## config.mk

```make
export PLATFORM = ihp-sg13g2
export DESIGN_NAME = uart_frame_decoder
export DESIGN_NICKNAME = d
export VERILOG_FILES = /design/src/rtl/uart_frame_decoder.sv
export SDC_FILE = /design/constraint.sdc
export NUM_CORES = 1
export LEC_CHECK = 0
export BUFFER_PORTS_ARGS = -buffer_cell sg13g2_buf_2
export CORE_UTILIZATION = 55
export CTS_BUF_LIST = sg13g2_buf_4 sg13g2_buf_8
export CTS_CLUSTER_DIAMETER = 200
export DETAILED_ROUTE_END_ITERATION = 7
export GPL_ROUTABILITY_DRIVEN = 0
export PLACE_DENSITY = 0.82
export SYNTH_ARGS = -nofsm -noshare
export SYNTH_HDL_FRONTEND = slang
export SYNTH_SLANG_ARGS = --single-unit
```

## constraint.sdc

```tcl
create_clock -name clk -period 1.35 [get_ports clk]
set_input_delay 0.27 -clock clk [delete_from_list [all_inputs] [get_ports clk]]
set_output_delay 0.27 -clock clk [all_outputs]
set_load 0.01 [all_outputs]
```

## src/rtl/uart_frame_decoder.sv

```systemverilog
// Frame decoder fed by a UART byte stream: finds SYNC, assembles CMD/LEN/PAYLOAD/CSUM,
// checks the XOR checksum and presents each good frame as one parallel word.
module uart_frame_decoder #(
    parameter int          MAX_PAYLOAD  = 8,
    parameter logic [7:0]  SYNC_BYTE    = 8'hA5,
    parameter int          TIMEOUT_CLKS = 104_160,
    localparam int         LEN_W        = $clog2(MAX_PAYLOAD + 1),
    localparam int         CNT_W        = $clog2(TIMEOUT_CLKS + 1)
) (
    input  logic                     clk,
    input  logic                     rst,
    input  logic [7:0]               byte_in,
    input  logic                     byte_valid,
    output logic                     byte_ready,
    output logic [7:0]               out_cmd,
    output logic [LEN_W-1:0]         out_len,
    output logic [8*MAX_PAYLOAD-1:0] out_payload,
    output logic                     out_valid,
    input  logic                     out_ready,
    output logic                     err_csum,
    output logic                     err_len,
    output logic                     err_timeout
);

    typedef enum logic [2:0] {
        ST_HUNT,
        ST_CMD,
        ST_LEN,
        ST_PAYLOAD,
        ST_CSUM,
        ST_OUT
    } state_t;

    state_t                   state_reg, state_next;
    logic [7:0]               csum_reg, csum_next;
    logic [7:0]               cmd_reg, cmd_next;
    logic [LEN_W-1:0]         len_reg, len_next;
    logic [LEN_W-1:0]         idx_reg, idx_next;
    logic [8*MAX_PAYLOAD-1:0] pay_reg, pay_next;
    logic [CNT_W-1:0]         idle_reg, idle_next;
    logic [7:0]               out_cmd_reg, out_cmd_next;
    logic [LEN_W-1:0]         out_len_reg, out_len_next;
    logic [8*MAX_PAYLOAD-1:0] out_payload_reg, out_payload_next;
    logic                     err_csum_reg, err_csum_next;
    logic                     err_len_reg, err_len_next;
    logic                     err_timeout_reg, err_timeout_next;
    logic                     accept;
    logic [MAX_PAYLOAD-1:0]   slot_sel;

    assign byte_ready  = !rst && (state_reg != ST_OUT);
    assign accept      = byte_valid && byte_ready;
    assign out_valid   = (state_reg == ST_OUT);
    assign out_cmd     = out_cmd_reg;
    assign out_len     = out_len_reg;
    assign out_payload = out_payload_reg;
    assign err_csum    = err_csum_reg;
    assign err_len     = err_len_reg;
    assign err_timeout = err_timeout_reg;

    // One-hot decode of the payload slot addressed by the current index.
    generate
        for (genvar gi = 0; gi < MAX_PAYLOAD; gi++) begin : g_slot
            assign slot_sel[gi] = (idx_reg == LEN_W'(gi));
        end
    endgenerate

    always_ff @(posedge clk) begin
        if (rst) begin
            state_reg       <= ST_HUNT;
            csum_reg        <= '0;
            cmd_reg         <= '0;
            len_reg         <= '0;
            idx_reg         <= '0;
            pay_reg         <= '0;
            idle_reg        <= '0;
            out_cmd_reg     <= '0;
            out_len_reg     <= '0;
            out_payload_reg <= '0;
            err_csum_reg    <= 1'b0;
            err_len_reg     <= 1'b0;
            err_timeout_reg <= 1'b0;
        end else begin
            state_reg       <= state_next;
            csum_reg        <= csum_next;
            cmd_reg         <= cmd_next;
            len_reg         <= len_next;
            idx_reg         <= idx_next;
            pay_reg         <= pay_next;
            idle_reg        <= idle_next;
            out_cmd_reg     <= out_cmd_next;
            out_len_reg     <= out_len_next;
            out_payload_reg <= out_payload_next;
            err_csum_reg    <= err_csum_next;
            err_len_reg     <= err_len_next;
            err_timeout_reg <= err_timeout_next;
        end
    end

    always_comb begin
        state_next       = state_reg;
        csum_next        = csum_reg;
        cmd_next         = cmd_reg;
        len_next         = len_reg;
        idx_next         = idx_reg;
        pay_next         = pay_reg;
        idle_next        = idle_reg;
        out_cmd_next     = out_cmd_reg;
        out_len_next     = out_len_reg;
        out_payload_next = out_payload_reg;
        err_csum_next    = 1'b0;
        err_len_next     = 1'b0;
        err_timeout_next = 1'b0;

        case (state_reg)
            ST_HUNT: begin
                idle_next = '0;
                if (accept && byte_in == SYNC_BYTE) begin
                    pay_next   = '0;
                    csum_next  = '0;
                    state_next = ST_CMD;
                end
            end
            ST_CMD: begin
                if (accept) begin
                    cmd_next   = byte_in;
                    csum_next  = csum_reg ^ byte_in;
                    state_next = ST_LEN;
                end
            end
            ST_LEN: begin
                if (accept) begin
                    csum_next = csum_reg ^ byte_in;
                    if (int'(byte_in) > MAX_PAYLOAD) begin
                        err_len_next = 1'b1;
                        state_next   = ST_HUNT;
                    end else begin
                        len_next   = byte_in[LEN_W-1:0];
                        idx_next   = '0;
                        state_next = (byte_in == 8'd0) ? ST_CSUM : ST_PAYLOAD;
                    end
                end
            end
            ST_PAYLOAD: begin
                if (accept) begin
                    for (int i = 0; i < MAX_PAYLOAD; i++) begin
                        if (slot_sel[i]) begin
                            pay_next[8*i +: 8] = byte_in;
                        end
                    end
                    csum_next = csum_reg ^ byte_in;
                    idx_next  = idx_reg + LEN_W'(1);
                    if (idx_reg == len_reg - LEN_W'(1)) begin
                        state_next = ST_CSUM;
                    end
                end
            end
            ST_CSUM: begin
                if (accept) begin
                    if (byte_in == csum_reg) begin
                        out_cmd_next     = cmd_reg;
                        out_len_next     = len_reg;
                        out_payload_next = pay_reg;
                        state_next       = ST_OUT;
                    end else begin
                        err_csum_next = 1'b1;
                        state_next    = ST_HUNT;
                    end
                end
            end
            ST_OUT: begin
                idle_next = '0;
                if (out_ready) begin
                    state_next = ST_HUNT;
                end
            end
            default: state_next = ST_HUNT;
        endcase

        // Mid-frame watchdog; the pulse lands TIMEOUT_CLKS cycles after the last accepted byte.
        if (state_reg inside {ST_CMD, ST_LEN, ST_PAYLOAD, ST_CSUM}) begin
            if (accept) begin
                idle_next = '0;
            end else if (idle_reg == CNT_W'(TIMEOUT_CLKS - 1)) begin
                idle_next        = '0;
                err_timeout_next = 1'b1;
                state_next       = ST_HUNT;
            end else begin
                idle_next = idle_reg + CNT_W'(1);
            end
        end
    end

endmodule
```

==> results of run 1 <==
[through the flow]
step	setup TNS (ns)	power (mW)
after floorplan	-0.0618	7.76
after global placement	-19.36	7.77
after detailed placement	-20.31	7.77
after CTS	0	12.0
after global routing	-0.983	12.3
final	0	12.0
[how the worst max path moves through the flow]
stage	from	end	slack, ns	cells after the start
detailed placement	rst	cmd_reg[4]$_SDFFE_PP0P_	-0.20	8
global placement	byte_in[4]	pay_reg[51]$_SDFFE_PP0P_	-0.17	10
finish	csum_reg[4]$_SDFFE_PP0P_	out_payload[36]$_SDFFE_PP0P_	0.02	9
global route	csum_reg[3]$_SDFFE_PP0P_	out_payload[33]$_SDFFE_PP0P_	-0.06	9
floorplan	byte_in[4]	pay_reg[9]$_SDFFE_PP0P_	-0.01	9
CTS	csum_reg[7]$_SDFFE_PP0P_	out_payload[46]$_SDFFE_PP0P_	0.01	9
[layer usage]
layer / routed length (um) / GRT usage, %
Metal2: 17600 / 23.1
Metal3: 13200 / 14.0
Metal4: 685 / 0.162
Metal5: 27 / 0
[cells in the mapped netlist (5+ instances only)]
cell type and instances:
sg13g2_nand3_1 9, sg13g2_mux2_1 80, sg13g2_a21oi_1 41, sg13g2_nor3_2 9, sg13g2_nand3b_1 12, sg13g2_inv_1 13, sg13g2_nand2b_1 70, sg13g2_and2_1 20
sg13g2_a21o_1 6, sg13g2_buf_16 8, sg13g2_buf_1 30, sg13g2_nand2_1 30, sg13g2_xnor2_1 11, sg13g2_nor3_1 13, sg13g2_dfrbpq_1 187, sg13g2_nand2_2 64
sg13g2_o21ai_1 31, sg13g2_a21oi_2 70, sg13g2_buf_8 21, sg13g2_nand4_1 10, sg13g2_nor2b_1 94, sg13g2_nor2_1 42, sg13g2_a221oi_1 5, sg13g2_buf_2 19
[final cells by class]
class	instances	share of cell area, %
sequential	187	41.6
clock inverter	5	0.123
inverter	13	0.321
tie	187	6.15
clock buffer	49	5.24
timing repair buffer	260	13.2
multi-input combinational	643	33.4
[worst min-delay path: stages]
cell	delay [ns]
sg13g2_buf_2	0.08
sg13g2_nand2_1	0.04
sg13g2_a21oi_1	0.05
[cell families after synthesis]
kind of cell | count (synthesis) | synth area share (%)
AOI/OAI and AO/OA | 157 | 10.4
xor gates and xnor gates | 13 | 1.06
buffers and inverters | 96 | 7.81
DFF | 187 | 51.4
muxes | 80 | 8.14
other | 1 | 0.0407
and+or+nand+nor | 393 | 21.1
[repair_timing]
item                                    in CTS  in global routing
endpoints found under the setup margin       2                112
resized for setup                            1                 58
pin swaps                                    0                  8
setup buffers                                2                 14
[where the power goes]
part,switching (mW),internal [mW]
clock network,1.57,2.67
registers,0.0000499,7.50
logic,0.174,0.0505
==> metrics.txt, run 1 <==
outcome finished, violations left; violated checks max-fanout violations; count of placed standard cells including taps 1274; number of global-route vias before repair 7512; clock tree root driver cell sg13g2_buf_8; area of the die 46200 um2; area occupied by registers 9170 um2; Remaining Overflow, GRT 0; worst setup slack for register-to-register paths 0.02 ns; mean area per synthesized cell 19.2 um2; final-report setup violation count 0; cells taking the most area after synthesis sg13g2_dfrbpq_1, sg13g2_mux2_1, sg13g2_a21oi_2; final wirelength 31500 um; final worst setup slack 0.0234 ns; start point of the worst min-delay path byte_in[5]; maximum clock path buffer count 3; drt first pass iters 4; worst hold slack after final layout 0.167 ns; clock-pin slew reported for the worst setup and hold paths after clock tree synthesis 0.03 ns; relative area change from synthesis to final layout 23.8%; share of post-route cells with drive strength above 1 29.5%; top-level I/O count 93; type of the setup path with the least slack reg2reg; Seq/Total Area, Yosys 51.4%; critical path data required time 1.53 ns; footprint of the multi-input gates 7380 um2; headroom to the max-slew limit 88.7%; pin count of the biggest net entering global routing 17; DRT iter0 DRCs 366; horizontal die dimension 215 um; Post-Layout Cell Count 1344; drc violations 0; ANT cells 0; most used flip-flop cell after synthesis sg13g2_dfrbpq_1; count of buffering cells on the critical path with inverters included 3; max-fanout violation count 1; critical path's most frequent cell sg13g2_buf_16; via total after detailed routing 7143; Syn Std Cell Area 17800 um2; Setup crit end kind flip-flop; antenna violations before repair 0; post-layout util 69.2%; most frequent standard cell in the layout excluding fill and tap cells sg13g2_tiehi; crit start category flip-flop; start of the worst register-to-register path csum_reg[4]$_SDFFE_PP0P_; maximum clock frequency 754 MHz; Placeable Area 31900 um2; number of nets in the finished design 1353; Max H-tree Level 5; CTS tree done; number of buffers created by CTS 49; fraction of synthesized cell area taken by the top area cell type 51.4%; total leakage power 770 nW; top cell type by total area after synthesis sg13g2_dfrbpq_1; cell count after synthesis 927; biggest fanout along the worst timing path 6; endpoint arrival time on the critical path 1.51 ns; kind of cell adding the most delay to the critical path simple AND/OR/NAND/NOR gates; delay of the slowest critical-path stage 0.21 ns; post-synth cell types 40; Period Utilization, post-route 98.3%; post-route standard cell area excluding fillers 22100 um2; number of buffers inserted by port buffering 92; unrepaired setup endpoints after global routing true; number of max-slew violations in the final report 0; Die Ht 215 um; number of clock sinks 187; flops & latches, synth 187; capturing point of the worst reg2reg path out_payload[36]$_SDFFE_PP0P_; starting density of the core 55.9%; count of cells along the worst hold path 3; largest clock skew in the final design 0.0127 ns; worst-case setup slack after placement -0.202 ns; power per standard cell area 542 nW/um2; worst ir drop on vdd 12.2 mV; first-pass GRT wire length 49000 um; transition time at the pin with the least slew margin 0.284 ns; Worst-Skew Late Latency 0.32 ns; # hold bufs at CTS 0; Cell Area, Placed 20400 um2; CP Cell Sequence xnor2_1 > nand4_1 > nor2_2 > o21ai_1 > buf_4 > buf_16 > buf_16 > mux2_1 > nor2b_2; maxcap violations 0; Hold Vio Cnt, Final 0; final antenna-violating net count 0; via-per-instance ratio 5.31; detail-routed net length per standard cell 23.4 um; Worst R2R Path Depth 9; total number of yosys warnings 1; Hold Path End cmd_reg[5]$_SDFFE_PP0P_; Total Routing Usage GR 9.09%; hold crit path type in2reg; most frequent cells in the layout sg13g2_tiehi, sg13g2_dfrbpq_1, sg13g2_buf_2; clock period minus worst slack 1.33 ns; Slowest cell on crit path sg13g2_dfrbpq_1; standard-cell row count 47; tap cell count 0; Layout fillers 1430; Detailed Place HPWL 23800 um
Note: power is estimated with default switching activity, not from simulation.
==> run 2, diff against run 1 <==
ABC_CLOCK_PERIOD_IN_PS = 1350   (was not set)
BUFFER_PORTS_ARGS = -buffer_cell sg13g2_buf_1   (was -buffer_cell sg13g2_buf_2)
==> metrics.txt, run 2 (synthesized netlist as in run 1, its figures left out) <==
maxcap violations 0 (unchanged); start point of the worst min-delay path byte_in[4]; horizontal die dimension 215 um (unchanged); area of the die 46200 um2 (unchanged); most frequent cells in the layout sg13g2_buf_1, sg13g2_tiehi, sg13g2_dfrbpq_1; number of nets in the finished design 1353 (unchanged); outcome finished, violations left; detail-routed net length per standard cell 24.1 um (+2.9%); biggest fanout along the worst timing path 7 (+1); Slowest cell on crit path sg13g2_nand4_1; start of the worst register-to-register path csum_reg[6]$_SDFFE_PP0P_; final worst setup slack -0.0480 ns (-0.0714 ns); Setup crit end kind flip-flop; clock share of power 35.5% (about the same); # hold bufs at CTS 0 (unchanged); clock-pin slew reported for the worst setup and hold paths after clock tree synthesis 0.03 ns (about the same); type of the setup path with the least slack reg2reg; count of buffering cells on the critical path with inverters included 3 (unchanged); clock period minus worst slack 1.40 ns (+0.0714 ns); final-report setup violation count 35 (+35); first-pass GRT wire length 51100 um (+4.4%); Max H-tree Level 5 (unchanged); cell internal power dissipation 10.2 mW (about the same); number of global-route vias before repair 7654 (+1.9%); via-per-instance ratio 5.33 (+0.34%); critical path data required time 1.54 ns (about the same); switching part of the total 14.7% (+0.14 points); tap cell count 0 (unchanged); headroom to the max-slew limit 89.1% (+0.46 points); endpoint arrival time on the critical path 1.58 ns (+0.07 ns); pin count of the biggest net entering global routing 17 (unchanged); CTS tree done; share of post-route cells with drive strength above 1 23.2% (-6.3 points); most frequent standard cell in the layout excluding fill and tap cells sg13g2_buf_1; DRT iter0 DRCs 311 (-15%); number of buffers created by CTS 49 (unchanged); relative area change from synthesis to final layout 22.6%; drt first pass iters 5 (+1); starting density of the core 55.9% (unchanged); Remaining Overflow, GRT 0 (unchanged); transition time at the pin with the least slew margin 0.272 ns (-0.0114 ns); crit start category flip-flop; max-fanout violation count 1 (unchanged); maximum clock path buffer count 3 (unchanged); largest clock skew in the final design 0.00413 ns (-0.00859 ns); total chip power 12.0 mW (+0.15%); worst ir drop on vdd 9.03 mV (-26%); hold crit path type in2reg; combinational cell fraction of total power 1.9% (about the same); total leakage power 768 nW (-0.16%); drc violations 0 (unchanged); violated checks max-fanout violations, negative setup slack; unrepaired setup endpoints after global routing true; ANT cells 0 (unchanged); worst-case setup slack after placement -0.313 ns (-0.111 ns); final-layout setup total negative slack -0.821 ns (-0.821 ns); critical path's most frequent cell sg13g2_buf_8; number of buffers inserted by port buffering 92 (unchanged); Detailed Place HPWL 24000 um (+0.66%); power per standard cell area 548 nW/um2 (+1.1%); standard-cell row count 47 (unchanged); final antenna-violating net count 0 (unchanged); Placeable Area 31900 um2 (unchanged); via total after detailed routing 7167 (+0.34%); Flop pwr share 62.6% (about the same); delay of the slowest critical-path stage 0.20 ns (about the same); clock tree root driver cell sg13g2_buf_8; number of clock sinks 187 (unchanged); number of max-slew violations in the final report 0 (unchanged); Period Utilization, post-route 104% (+5.3 points); Total Routing Usage GR 9.49% (+0.40 points); switching component of the power 1.76 mW (+1.1%); antenna violations before repair 0 (unchanged); CP Cell Sequence xnor2_1 > nand4_1 > nor2_2 > o21ai_1 > buf_2 > buf_8 > buf_8 > mux2_1 > nor2b_2; Die Ht 215 um (unchanged); Worst-Skew Late Latency 0.31 ns (about the same); final wirelength 32400 um (+2.9%); kind of cell adding the most delay to the critical path simple AND/OR/NAND/NOR gates; Worst setup startpoint csum_reg[6]$_SDFFE_PP0P_; top-level I/O count 93 (unchanged); post-layout util 68.6% (-0.64 points); Hold Vio Cnt, Final 0 (unchanged); maximum clock frequency 715 MHz (-5.1%)
[run 2: cell type report]
class / instances / area, um2
Sequential cell: 187 / 9180
Clock buffer: 49 / 1160
Clock inverter: 5 / 27.2
Multi-Input combinational cell: 643 / 7390
Timing Repair Buffer: 260 / 2680
Fill cell: 1470 / 10000
Tie cell: 187 / 1360
Inverter: 13 / 70.8
[run 2: path summary, 6_finish.rpt]
check | to | slack (ns) | cells after the start
setup reg to reg | out_payload[17]$_SDFFE_PP0P_ | -0.05 | 9
hold / removal | cmd_reg[4]$_SDFFE_PP0P_ | 0.20 | 3
setup / recovery | out_payload[17]$_SDFFE_PP0P_ | -0.05 | 9
hold reg to reg | cmd_reg[7]$_SDFFE_PP0P_ | 0.30 | 2
[run 2: power by group through the flow]
stage	registers, mW	clock network, mW	logic (mW)
after detailed placement	7.57	0	0.207
after global placement	7.57	0	0.204
after global routing	7.50	4.55	0.256
after floorplan	7.57	0	0.195
final	7.50	4.26	0.225
after CTS	7.50	4.31	0.208
[run 2: metal layers]
| layer | track usage [%] | routed length, um | vias up |
|---|---|---|---|
| Metal5 | 0 | 25 | - |
| Metal4 | 0 | 679 | 4 |
| Metal2 | 24.7 | 18300 | 3158 |
| Metal3 | 14.3 | 13400 | 111 |
| Metal1 | - | - | 3894 |
[run 2: repair_timing]
| item | CTS | global route |
|---|---|---|
| pin swaps | 4 | 9 |
| gates resized for setup | 17 | 58 |
| cloned | 0 | 0 |
| hold endpoints to repair | 0 | 0 |
| endpoints found under the setup margin | 75 | 105 |
| setup buffers | 8 | 11 |
[run 2: stage by stage]
step | area (um2) | cells | hold WS, ns
floorplan | 19200 | 1113 | 0.274
global placement | 20000 | 1271 | 0.286
detailed placement | 20000 | 1271 | 0.290
CTS | 21400 | 1333 | 0.175
global route | 21900 | 1344 | 0.179
finish | 21900 | 1344 | 0.196
[run 2: worst register-to-register path: cells and delay by family (launching register included)]
kind            cells  stage delay [ns]
buf+inv             3             0.32
xor+xnor            1             0.09
compound gates      1             0.10
mux                 1             0.14
flops               1             0.18
simple gates        3             0.44
==> run 3, diff against run 2 <==
CORE_MARGIN = 30   (was not set)
SETUP_SLACK_MARGIN = 0.5   (was not set)
==> metrics.txt, run 3 (synthesized netlist as in run 1, its figures left out) <==
top-level I/O count 93 (unchanged); kind of cell adding the most delay to the critical path simple AND/OR/NAND/NOR gates; headroom to the max-slew limit 85.2% (-3.9 points); antenna violations before repair 0 (unchanged); power per standard cell area 472 nW/um2 (-14%); ANT cells 0 (unchanged); footprint of the multi-input gates 7690 um2 (+4.1%); drt first pass iters 5 (unchanged); worst hold slack after final layout 0.180 ns (-0.0158 ns); Remaining Overflow, GRT 0 (unchanged); post-layout util 80.4% (+12 points); Hold Path End state_reg[2]$_SDFF_PP0_; switching part of the total 15.3% (+0.62 points); pin count of the biggest net entering global routing 17 (unchanged); largest clock skew in the final design 0.0205 ns (+0.0164 ns); CP Cell Sequence buf_2 > nor2_2 > and2_1 > and2_1 > o21ai_1 > buf_8 > buf_16 > buf_16 > mux2_1 > nor2b_2; Hold Vio Cnt, Final 0 (unchanged); maximum clock path buffer count 3 (unchanged); clock share of power 35.7% (+0.2 points); Worst R2R Path Depth 10 (+1); detail-routed net length per standard cell 30.0 um (+25%); Period Utilization, post-route 108% (+4.1 points); # hold bufs at CTS 0 (unchanged); start of the worst register-to-register path state_reg[0]$_SDFF_PP0_; first-pass GRT wire length 59600 um (+17%); number of buffers created by CTS 49 (unchanged); worst setup slack for register-to-register paths -0.10 ns (-0.05 ns); endpoint arrival time on the critical path 1.63 ns (+0.05 ns); relative area change from synthesis to final layout 43.8%; max-fanout violation count 1 (unchanged); area of the die 57600 um2 (+25%); worst ir drop on vdd 6.63 mV (-27%); most frequent cells in the layout sg13g2_buf_1, sg13g2_tiehi, sg13g2_buf_8; unrepaired setup endpoints after global routing true; starting density of the core 55.9% (unchanged); violated checks max-fanout violations, negative setup slack; standard-cell row count 47 (unchanged); DRT iter0 DRCs 853 (+170%); Die Ht 240 um (+12%); critical path data required time 1.52 ns (-0.02 ns); horizontal die dimension 240 um (+12%); capturing point of the worst reg2reg path out_payload[21]$_SDFFE_PP0P_; final wirelength 44900 um (+39%); final antenna-violating net count 0 (unchanged); final-report setup violation count 84 (+140%); drc violations 0 (unchanged); count of cells along the worst hold path 3 (unchanged); Total Routing Usage GR 8.90% (-0.58 points); combinational cell fraction of total power 2.4% (+0.5 points); Layout fillers 1075 (-27%); number of buffers inserted by port buffering 92 (unchanged); share of post-route cells with drive strength above 1 38.8% (+16 points); via total after detailed routing 8683 (+21%); area occupied by registers 9260 um2 (+0.85%); Detailed Place HPWL 26300 um (+9.9%); Metal3 wirelength from detailed routing 16200 um (+21%); transition time at the pin with the least slew margin 0.371 ns (+0.0984 ns); tap cell count 0 (unchanged); Placeable Area 31900 um2 (unchanged); outcome finished, violations left; post-route standard cell area excluding fillers 25600 um2 (+17%); Worst-Skew Late Latency 0.32 ns (about the same); hold crit path type in2reg; number of clock sinks 187 (unchanged); Max H-tree Level 5 (unchanged); biggest fanout along the worst timing path 6 (-1); most frequent standard cell in the layout excluding fill and tap cells sg13g2_buf_1; CTS tree done; final-layout setup total negative slack -4.81 ns (-3.99 ns); clock period minus worst slack 1.45 ns (+0.0549 ns); via-per-instance ratio 5.81 (+8.9%); number of global-route vias before repair 8229 (+7.5%); maxcap violations 0 (unchanged); switching component of the power 1.86 mW (+5.3%); cell internal power dissipation 10.3 mW (+0.34%); Cell Area, Placed 20300 um2 (+1.5%); total chip power 12.1 mW (+1.1%); type of the setup path with the least slack reg2reg; total leakage power 666 nW (-13%); Metal4 wire length 3220 um (+370%); Setup crit end kind flip-flop; wire length on Metal2 25500 um (+39%); number of nets in the finished design 1504 (+11%); Flop pwr share 62.0% (-0.6 points); total number of cells along the worst setup path 10 (+1); count of buffering cells on the critical path with inverters included 4 (+1); clock-pin slew reported for the worst setup and hold paths after clock tree synthesis 0.03 ns (about the same); final worst setup slack -0.103 ns (-0.0549 ns); number of max-slew violations in the final report 0 (unchanged); delay of the slowest critical-path stage 0.19 ns (about the same); clock tree root driver cell sg13g2_buf_8; Slowest cell on crit path sg13g2_dfrbpq_2; maximum clock frequency 688 MHz (-3.8%); crit start category flip-flop; start point of the worst min-delay path out_ready
==> run 3: cell types whose count changed in the layout (fill, tap and decap cells not counted), moves of 24 or more <==
cell	delta
sg13g2_buf_16	+24
sg13g2_dfrbpq_1	-43
sg13g2_buf_8	+80
sg13g2_dfrbpq_2	+43
sg13g2_buf_2	+54
==> run 3: cell type report <==
| type | count | area share [%] |
|---|---|---|
| Sequential cell | 187 | 36.1 |
| Multi-Input combinational cell | 643 | 30.0 |
| Timing Repair Buffer | 411 | 23.6 |
| Tie cell | 187 | 5.29 |
| Clock buffer | 49 | 4.51 |
| Inverter | 13 | 0.396 |
| Clock inverter | 5 | 0.106 |
==> run 3: timing repair <==
action | in CTS | in global routing
setup buffers | 122 | 42
endpoints found under the setup margin | 266 | 268
resized for setup | 274 | 167
pin swaps | 79 | 38
gates cloned | 0 | 0
==> run 3: per-stage QoR <==
stage | cells | worst slack (ns)
2_1_floorplan | 1113 | -0.0129
3_3_place_gp | 1277 | -0.190
3_5_place_dp | 1277 | -0.238
4_1_cts | 1453 | 0.00148
5_1_grt | 1495 | -0.253
6_report | 1495 | -0.103
==> run 3: how the worst max path moves through the flow <==
stage | start | endpoint | slack, ns
finish | state_reg[0]$_SDFF_PP0_ | out_payload[21]$_SDFFE_PP0P_ | -0.10
global route | idx_reg[3]$_SDFFE_PP0P_ | state_reg[1]$_SDFF_PP0_ | -0.25
CTS | csum_reg[1]$_SDFFE_PP0P_ | out_payload[63]$_SDFFE_PP0P_ | 0.001
detailed placement | rst | out_payload[32]$_SDFFE_PP0P_ | -0.24
global placement | rst | pay_reg[40]$_SDFFE_PP0P_ | -0.19
floorplan | byte_in[4] | pay_reg[9]$_SDFFE_PP0P_ | -0.01
==> run 3: worst min-delay path, delay by kind of cell <==
kind                   cells  cell delay [ns]
buffers and inverters      1             0.07
AOI/OAI and AO/OA          1             0.08
and+or+nand+nor            1             0.05
==> run 3: per-layer routing <==
metal / share of wire, % / GRT usage, %
Metal5: 0.065 / 0
Metal4: 7.2 / 0.338
Metal3: 36 / 12.5
Metal2: 57 / 24.0
==> run 3: power groups by stage <==
stage               clock (mW)  sequential [mW]  combinational [mW]
detailed placement           0             7.57               0.205
floorplan                    0             7.57               0.200
CTS                       4.29             7.50               0.238
finish                    4.32             7.51               0.285
global route              4.54             7.50               0.308
global placement             0             7.57               0.202
